--- config.mk ---
export PLATFORM = ihp-sg13g2
export DESIGN_NAME = mem_port_arbiter
export DESIGN_NICKNAME = d
export VERILOG_FILES = /design/src/rtl/mem_port_arbiter.sv
export SDC_FILE = /design/constraint.sdc
export NUM_CORES = 1
export LEC_CHECK = 0
export ABC_AREA = 0
export BUFFER_PORTS_ARGS = -buffer_cell sg13g2_buf_2
export CAP_MARGIN = 10
export CORE_MARGIN = 24
export CORE_UTILIZATION = 51
export DETAILED_ROUTE_END_ITERATION = 6
export PLACE_DENSITY = 0.82
export SKIP_CTS_REPAIR_TIMING = 1
export SLEW_MARGIN = 20
export SYNTH_ARGS = -nofsm -noshare
export SYNTH_HDL_FRONTEND = slang
export SYNTH_SLANG_ARGS = --single-unit
--- constraint.sdc ---
create_clock -name clk -period 1.3 [get_ports clk]
set_input_delay 0.26 -clock clk [delete_from_list [all_inputs] [get_ports clk]]
set_output_delay 0.26 -clock clk [all_outputs]
set_load 0.01 [all_outputs]
--- src/rtl/mem_port_arbiter.sv ---
// Round-robin arbiter sharing one single-port memory between instruction fetch
// and the load/store path, with command latching and a per-access timeout.
module mem_port_arbiter #(
  parameter int ADDR_W  = 32,
  parameter int DATA_W  = 32,
  parameter int TIMEOUT = 16
) (
  input  logic                  clk,
  input  logic                  rst,

  // Fetch requester
  input  logic                  i_if_req,
  input  logic [ADDR_W-1:0]     i_if_addr,
  output logic                  o_if_ack,
  output logic [DATA_W-1:0]     o_if_rdata,

  // Load/store requester
  input  logic                  i_ls_req,
  input  logic                  i_ls_we,
  input  logic [ADDR_W-1:0]     i_ls_addr,
  input  logic [DATA_W-1:0]     i_ls_wdata,
  input  logic [DATA_W/8-1:0]   i_ls_be,
  output logic                  o_ls_ack,
  output logic [DATA_W-1:0]     o_ls_rdata,

  // Status
  output logic                  o_bus_err,
  output logic                  o_stall,

  // Memory side
  output logic                  o_mem_req,
  output logic                  o_mem_we,
  output logic [ADDR_W-1:0]     o_mem_addr,
  output logic [DATA_W-1:0]     o_mem_wdata,
  output logic [DATA_W/8-1:0]   o_mem_be,
  input  logic                  i_mem_ready,
  input  logic [DATA_W-1:0]     i_mem_rdata,

  // Debug view of the FSM state
  output logic [1:0]            o_dbg_state
);

  // Handshakes: a requester raises req and holds it with a stable payload until
  // its ack pulse; the memory command is valid while mem_req is high and is
  // consumed on the edge where mem_ready is sampled high.

  localparam int BE_W  = DATA_W / 8;
  localparam int CNT_W = $clog2(TIMEOUT + 1);
  localparam logic [CNT_W-1:0] TMO_LAST = CNT_W'(TIMEOUT - 1);

  typedef enum logic [1:0] {
    ST_IDLE    = 2'd0,
    ST_BUSY_IF = 2'd1,
    ST_BUSY_LS = 2'd2
  } state_t;

  state_t             r_state;
  state_t             w_state_nxt;

  logic               r_last_ls;
  logic [CNT_W-1:0]   r_cnt;
  logic               r_if_ack;
  logic               r_ls_ack;
  logic               r_bus_err;
  logic [DATA_W-1:0]  r_if_rdata;
  logic [DATA_W-1:0]  r_ls_rdata;
  logic               r_mem_we;
  logic [ADDR_W-1:0]  r_mem_addr;
  logic [DATA_W-1:0]  r_mem_wdata;
  logic [BE_W-1:0]    r_mem_be;

  logic               w_if_elig;
  logic               w_ls_elig;
  logic               w_grant_if;
  logic               w_grant_ls;
  logic               w_busy;
  logic               w_busy_if;
  logic               w_busy_ls;
  logic               w_done;
  logic               w_tmo;

  // A requester whose ack is on the bus this cycle is still holding req from
  // the finished access, so it must not be granted again.
  assign w_if_elig = i_if_req & ~r_if_ack;
  assign w_ls_elig = i_ls_req & ~r_ls_ack;

  assign w_done = w_busy & i_mem_ready;
  assign w_tmo  = w_busy & ~i_mem_ready & (r_cnt == TMO_LAST);

  // ---------------------------------------------------------------------------
  // FSM: state register
  // ---------------------------------------------------------------------------
  always_ff @(posedge clk) begin
    if (rst) begin
      r_state <= ST_IDLE;
    end else begin
      r_state <= w_state_nxt;
    end
  end

  // ---------------------------------------------------------------------------
  // FSM: next-state logic
  // ---------------------------------------------------------------------------
  always_comb begin
    w_state_nxt = r_state;
    case (r_state)
      ST_IDLE: begin
        if (w_grant_ls) begin
          w_state_nxt = ST_BUSY_LS;
        end else if (w_grant_if) begin
          w_state_nxt = ST_BUSY_IF;
        end
      end
      ST_BUSY_IF, ST_BUSY_LS: begin
        if (w_done || w_tmo) begin
          w_state_nxt = ST_IDLE;
        end
      end
      default: w_state_nxt = ST_IDLE;
    endcase
  end

  // ---------------------------------------------------------------------------
  // FSM: output decode
  // ---------------------------------------------------------------------------
  always_comb begin
    w_grant_if = 1'b0;
    w_grant_ls = 1'b0;
    w_busy_if  = 1'b0;
    w_busy_ls  = 1'b0;
    case (r_state)
      ST_IDLE: begin
        // On a tie the requester that did not win last time is served.
        w_grant_ls = w_ls_elig & (~w_if_elig | ~r_last_ls);
        w_grant_if = w_if_elig & (~w_ls_elig |  r_last_ls);
      end
      ST_BUSY_IF: w_busy_if = 1'b1;
      ST_BUSY_LS: w_busy_ls = 1'b1;
      default: begin
        w_grant_if = 1'b0;
        w_grant_ls = 1'b0;
      end
    endcase
    w_busy    = w_busy_if | w_busy_ls;
    o_mem_req = w_busy;
  end

  // ---------------------------------------------------------------------------
  // Command latch, round-robin pointer and timeout counter
  // ---------------------------------------------------------------------------
  always_ff @(posedge clk) begin
    if (rst) begin
      r_last_ls   <= 1'b0;
      r_cnt       <= '0;
      r_mem_we    <= 1'b0;
      r_mem_addr  <= '0;
      r_mem_wdata <= '0;
      r_mem_be    <= '0;
    end else begin
      if (w_grant_ls) begin
        r_last_ls   <= 1'b1;
        r_cnt       <= '0;
        r_mem_we    <= i_ls_we;
        r_mem_addr  <= i_ls_addr;
        r_mem_wdata <= i_ls_wdata;
        r_mem_be    <= i_ls_be;
      end else if (w_grant_if) begin
        r_last_ls   <= 1'b0;
        r_cnt       <= '0;
        r_mem_we    <= 1'b0;
        r_mem_addr  <= i_if_addr;
        r_mem_wdata <= '0;
        r_mem_be    <= '1;
      end else if (w_busy && !i_mem_ready && !w_tmo) begin
        r_cnt <= r_cnt + CNT_W'(1);
      end
    end
  end

  // ---------------------------------------------------------------------------
  // Response path: ack pulses, bus error and read data registers
  // ---------------------------------------------------------------------------
  always_ff @(posedge clk) begin
    if (rst) begin
      r_if_ack   <= 1'b0;
      r_ls_ack   <= 1'b0;
      r_bus_err  <= 1'b0;
      r_if_rdata <= '0;
      r_ls_rdata <= '0;
    end else begin
      r_if_ack  <= w_busy_if & (w_done | w_tmo);
      r_ls_ack  <= w_busy_ls & (w_done | w_tmo);
      r_bus_err <= w_tmo;

      if (w_busy_if && w_done) begin
        r_if_rdata <= i_mem_rdata;
      end else if (w_busy_if && w_tmo) begin
        r_if_rdata <= '0;
      end

      // A completed store leaves the load data register untouched.
      if (w_busy_ls && w_done && !r_mem_we) begin
        r_ls_rdata <= i_mem_rdata;
      end else if (w_busy_ls && w_tmo) begin
        r_ls_rdata <= '0;
      end
    end
  end

  assign o_if_ack    = r_if_ack;
  assign o_ls_ack    = r_ls_ack;
  assign o_bus_err   = r_bus_err;
  assign o_if_rdata  = r_if_rdata;
  assign o_ls_rdata  = r_ls_rdata;
  assign o_mem_we    = r_mem_we;
  assign o_mem_addr  = r_mem_addr;
  assign o_mem_wdata = r_mem_wdata;
  assign o_mem_be    = r_mem_be;
  assign o_dbg_state = r_state;

  assign o_stall = (i_if_req & ~r_if_ack) | (i_ls_req & ~r_ls_ack);

endmodule
==> impl_metrics.toml, run 1 <==
[worst_setup_path]
worst-r2r-setup-slack_ns = 0.09
setup.worst_path.start_class = "register"
cp_slowest_cell = "dfrbpq_2"
critPathMostFrequentCell = "buf_2"
startpoint = "o_dbg_state[0]"
critPathArrivalTime_ns = 0.95
critical_path_class = "reg -> out"
critical_path.max_fanout = 4
cpPeakStageDelay_ns = 0.20
r2r_end = "o_if_rdata[16]"
reg2reg_depth = 6
cp.required_ns = 1.04
end_kind = "output port"
r2r-start = "o_dbg_state[1]"
critPathCapture = "o_mem_req"
cp_cell_sequence = "buf_2 > xnor2_1 > inv_1 > buf_2"

[global_route]
antenna_found_initial = 0
grt_usage = 0.100
grt_pass1_vias = 6461
grt_remaining_overflow = 0
grt_max_degree = 17
grt_first_pass_wirelength_um = 47200

[clock_network]
cts_made_buffers = 49
tritoncts = "built"
cts_buffer_depth = 3
cts_sinks = 144
h-tree-depth = 5
clk_latency_ns = 0.37
cts_root_buffer = "buf_8"
clkTransAtPathRegs_ns = 0.03

[detailed_routing]
drtIter0Drc = 368
drc = 0
vias = 6218
drt-wirelength-per-cell_um = 26.9
routed_wirelength_um = 32400
avgViaCountPerCell = 5.15
drt_pass1_iterations = 5
ant_nets = 0

[outcome]
violations = "max-fanout violations"
status = "complete, but fails checks"

[sta]
period_minus_slack_ns = 1.21
fin_skew_ns = 0.00549
worst_pin_slew_ns = 0.270
grt_setup_unrepaired = "no"
period_share = 0.933
setup_tns_ns = 0
fmax_mhz = 825
drv_fanout = 1
finalMaxSlewViolations = 0
finalHoldViolCount = 0
slew_headroom = 0.892
finalSetupViolCount = 0

[die]
rows = 40
taps = 0
core-area_um2 = 23700
dieWidth_um = 205
ios = 278
fp.dieH_um = 205
die-area_um2 = 42200
start_util = 0.532

[synthesis]
avgSynthCellArea_um2 = 18.5
yosysSeqAreaShare = 0.559
ys_top_cells_by_area = "dfrbpq_1 56%, a21o_1 6.8%, o21ai_1 5.0%, mux2_1 4.6%, nand2_1 3.9%"
yosysMostFrequentCell = "dfrbpq_1"
ys_types = 34
synth-seq-cells = 144
ys_dominant_reg_cell = "dfrbpq_1"
synth_top_area_frac = 0.559
netlist_instances = 684
synth_common_cells = "144 x dfrbpq_1, 70 x inv_1, 69 x o21ai_1"
syn-cell-area_um2 = 12600
synth_top_cell_by_area = "dfrbpq_1"
yosys_warnings = 1

[placed_design]
dp_hpwl_um = 26200
placed_cells = 1137
portBuffers = 277
gp_congestion = 0.597

[cells_and_area]
n_antenna_cell = 0
drive_gt1_frac = 0.301
fin_nets = 1331
instances_no_fill = 1207
utilization = 0.748
area_delta_synth_final_pct = 40.7

[pwr]
finalPower_mw = 13.4
p_leak_nw = 512
vdd_ir_drop_max_uv = 9420
power.density_nw_per_um2 = 756

[worst_hold_path]
hold_path.class = "in -> reg"

[job]
max-cap-violations = 0
flip-flops by register name, summed over array words and instances, names as in the netlist, 2 cells and up:
register     cells
o_dbg_state      2
o_ls_rdata      32
o_mem_addr      32
o_mem_wdata     32
o_mem_be         4
o_if_rdata      32
r_cnt            5
how the worst min path moves through the flow:
stage | cells past startpoint | to | start
after floorplan | 1 | r_cnt[4] | r_cnt[4]
after global placement | 2 | o_if_rdata[29] | o_if_rdata[29]
after detailed placement | 2 | o_if_rdata[5] | o_if_rdata[5]
after CTS | 3 | o_if_rdata[23] | i_mem_rdata[23]
after global routing | 3 | o_if_rdata[0] | i_mem_rdata[0]
final | 3 | o_if_rdata[23] | i_mem_rdata[23]
critical path: cells and delay by family, from the launching register on:
kind	cells	cell delay, ns
flops	1	0.20
buf+inv	3	0.24
xor+xnor	1	0.15
cell families (layout without fill, tap and decap cells):
family / after synthesis / after routing / synth area share
simple gates: 204 / 204 / 0.141
compound gates: 177 / 177 / 0.153
flops: 144 / 144 / 0.559
buf+inv: 123 / 503 / 0.0976
mux: 32 / 32 / 0.0460
xor+xnor: 3 / 3 / 0.00345
other cells: 1 / 144 / 0.000575
layout make-up:
class	instances	area, um^2
Sequential cell	144	7060
Fill cell	1021	5970
Multi-Input combinational cell	416	4330
Timing Repair Buffer	367	3350
Clock buffer	49	1500
Tie cell	144	1050
Inverter	71	388
Clock inverter	16	87.1
report_power, final:
group          switching [mW]  total (mW)  internal [mW]
registers               0.133        6.63           6.50
clock network            1.61        5.29           3.68
logic                   0.769        1.50          0.734
cell usage in the layout, fill, tap and decap left out, types with 32 or more instances in the layout:
cell type / netlist / layout
buf_1: 8 / 64
dfrbpq_1: 144 / 142
o21ai_1: 69 / 69
tiehi: 1 / 144
nor3_1: 34 / 34
mux2_1: 32 / 32
a21o_1: 68 / 68
nand2_1: 67 / 67
a22oi_1: 32 / 32
inv_1: 70 / 86
buf_8: 6 / 41
and2_1: 37 / 37
buf_2: 17 / 292
nor2b_1: 35 / 35
stage by stage:
| step | area [um^2] | setup slack (ns) | hold WS, ns |
|---|---|---|---|
| final | 17800 | 0.0876 | 0.0583 |
| after global placement | 16100 | 0.0254 | 0.286 |
| after floorplan | 13700 | 0.254 | 0.280 |
| after detailed placement | 16100 | -0.0204 | 0.287 |
| after CTS | 17700 | -0.0695 | 0.0134 |
| after global routing | 17800 | 0.0101 | 0.0323 |
per-layer routing:
| layer | track usage | wire length, um | up-vias | part of all wire |
|---|---|---|---|---|
| Metal1 | - | - | 3277 | - |
| Metal2 | 0.263 | 18300 | 2794 | 0.56 |
| Metal3 | 0.149 | 13300 | 147 | 0.41 |
| Metal4 | 0.00188 | 861 | 0 | 0.027 |
| Metal5 | 0 | 0 | - | 0 |
Note: power is estimated with default switching activity, not from simulation.
==> inputs of run 2 (changes only) <==
--- a/config.mk
+++ b/config.mk
@@ -9,9 +9,9 @@
 export BUFFER_PORTS_ARGS = -buffer_cell sg13g2_buf_2
 export CAP_MARGIN = 10
 export CORE_MARGIN = 24
-export CORE_UTILIZATION = 51
+export CORE_UTILIZATION = 45
 export DETAILED_ROUTE_END_ITERATION = 6
-export PLACE_DENSITY = 0.82
+export PLACE_DENSITY = 0.74
 export SKIP_CTS_REPAIR_TIMING = 1
 export SLEW_MARGIN = 20
 export SYNTH_ARGS = -nofsm -noshare
==> impl_metrics.toml, run 2 (synthesis results as in run 1) <==
[worst_setup_path]
cp_cell_sequence = "nand2b_1 > nor3_2 > buf_2 > a22oi_1 > o21ai_1"
cpPeakStageDelay_ns = 0.29
end_kind = "register"
setup.worst_path.start_class = "register"
cp.required_ns = 1.53
reg2reg_depth = 5
critical_path.max_fanout = 7
critical_path_class = "reg -> reg"
critPathArrivalTime_ns = 1.43
cp_slowest_cell = "nor3_2"

[global_route]
antenna_found_initial = 0
grt_pass1_vias = 6313
grt_remaining_overflow = 0
grt_max_degree = 17
grt_usage = 0.0884
grt_first_pass_wirelength_um = 45300

[detailed_routing]
drt-metal2-wl_um = 16900
avgViaCountPerCell = 5.02
ant_nets = 0
drt_pass1_iterations = 4
drt-wirelength-per-cell_um = 26.4
wl_metal3_um = 13800
drc = 0
drtIter0Drc = 311
dr_wl_metal4_um = 802
vias = 5989
routed_wirelength_um = 31500

[clock_network]
h-tree-depth = 5
clk_latency_ns = 0.37
cts_buffer_depth = 3
clkTransAtPathRegs_ns = 0.03
cts_sinks = 144
tritoncts = "built"
cts_made_buffers = 49
cts_root_buffer = "buf_8"

[sta]
period_share = 0.926
finalMaxSlewViolations = 0
fin_skew_ns = 0.0104
fmax_mhz = 831
grt_setup_unrepaired = "no"
finalSetupViolCount = 0
drv_fanout = 1
finalHoldViolCount = 0
period_minus_slack_ns = 1.20
setup_tns_ns = 0
worst_pin_slew_ns = 0.288
slew_headroom = 0.885

[pwr]
vdd_ir_drop_max_uv = 10800
power.density_nw_per_um2 = 759
comb_power_share = 0.109
p_leak_nw = 725
seq_power_share = 0.497
p_clk_frac = 0.394
p_switching_mw = 2.47
swShare = 0.185
intPower_mw = 10.9

[die]
taps = 0
die-area_um2 = 46400
dieWidth_um = 216
fp.dieH_um = 216
rows = 43
ios = 278
core-area_um2 = 27200
start_util = 0.464

[cells_and_area]
final_common_cell = "buf_2"
fin_area_um2 = 17600
drive_gt1_frac = 0.298
utilization = 0.646
fin_nets = 1318
nFillCells = 1379
n_antenna_cell = 0
final_cell_mix = "293 x buf_2, 144 x dfrbpq_1, 144 x tiehi"
area_delta_synth_final_pct = 39.4

[worst_hold_path]
min_path_cells = 3
hold_path.class = "in -> reg"

[placed_design]
dp_hpwl_um = 25900
place_area_um2 = 16000
gp_congestion = 0.567
portBuffers = 277

[outcome]
violations = "max-fanout violations"
status = "complete, but fails checks"

[job]
max-cap-violations = 0
[run 2: worst max-delay path: cells and delay by family, from the launching register on]
family	cells	cell delay, ns
AOI/OAI and AO/OA	2	0.17
buffers and inverters	1	0.20
DFF	1	0.23
and+or+nand+nor	2	0.47
[run 2: path summary, 6_finish.rpt]
kind | startpoint | end | slack (ns)
hold reg to reg | o_if_rdata[26] | o_if_rdata[26] | 0.29
setup / recovery | o_dbg_state[0] | o_ls_rdata[7] | 0.1
setup reg to reg | o_dbg_state[0] | o_ls_rdata[7] | 0.1
hold / removal | i_ls_be[3] | o_mem_be[3] | 0.05
[run 2: through the flow]
step                power, mW  worst slack [ns]  std cells  hold WS [ns]
floorplan                7.53             0.254        827         0.280
global route             13.8          0.000639       1194        0.0204
global placement         8.11            0.0426       1128         0.286
finish                   13.4            0.0965       1194        0.0534
CTS                      13.4            0.0343       1193        0.0139
detailed placement       8.14            0.0244       1128         0.289
[run 2: power by group through the flow]
| stage | clock, mW | sequential [mW] | combinational [mW] |
|---|---|---|---|
| 4_1_cts | 5.33 | 6.64 | 1.47 |
| 5_1_grt | 5.55 | 6.66 | 1.60 |
| 3_3_place_gp | 0 | 6.67 | 1.44 |
| 2_1_floorplan | 0 | 6.73 | 0.806 |
| 6_report | 5.27 | 6.63 | 1.46 |
| 3_5_place_dp | 0 | 6.68 | 1.46 |
[run 2: layout make-up]
class,count,area (um^2),share of cell area
timing repair buffer,354,3180,0.181
sequential,144,7050,0.401
clock buffer,49,1500,0.0855
multi-input combinational,416,4340,0.246
clock inverter,16,87.1,0.00495
tie,144,1050,0.0594
inverter,71,388,0.0221
[run 2: metal layers]
metal,track usage,share of wire
Metal3,0.139,0.44
Metal4,0,0.025
Metal5,0,0
Metal2,0.224,0.54
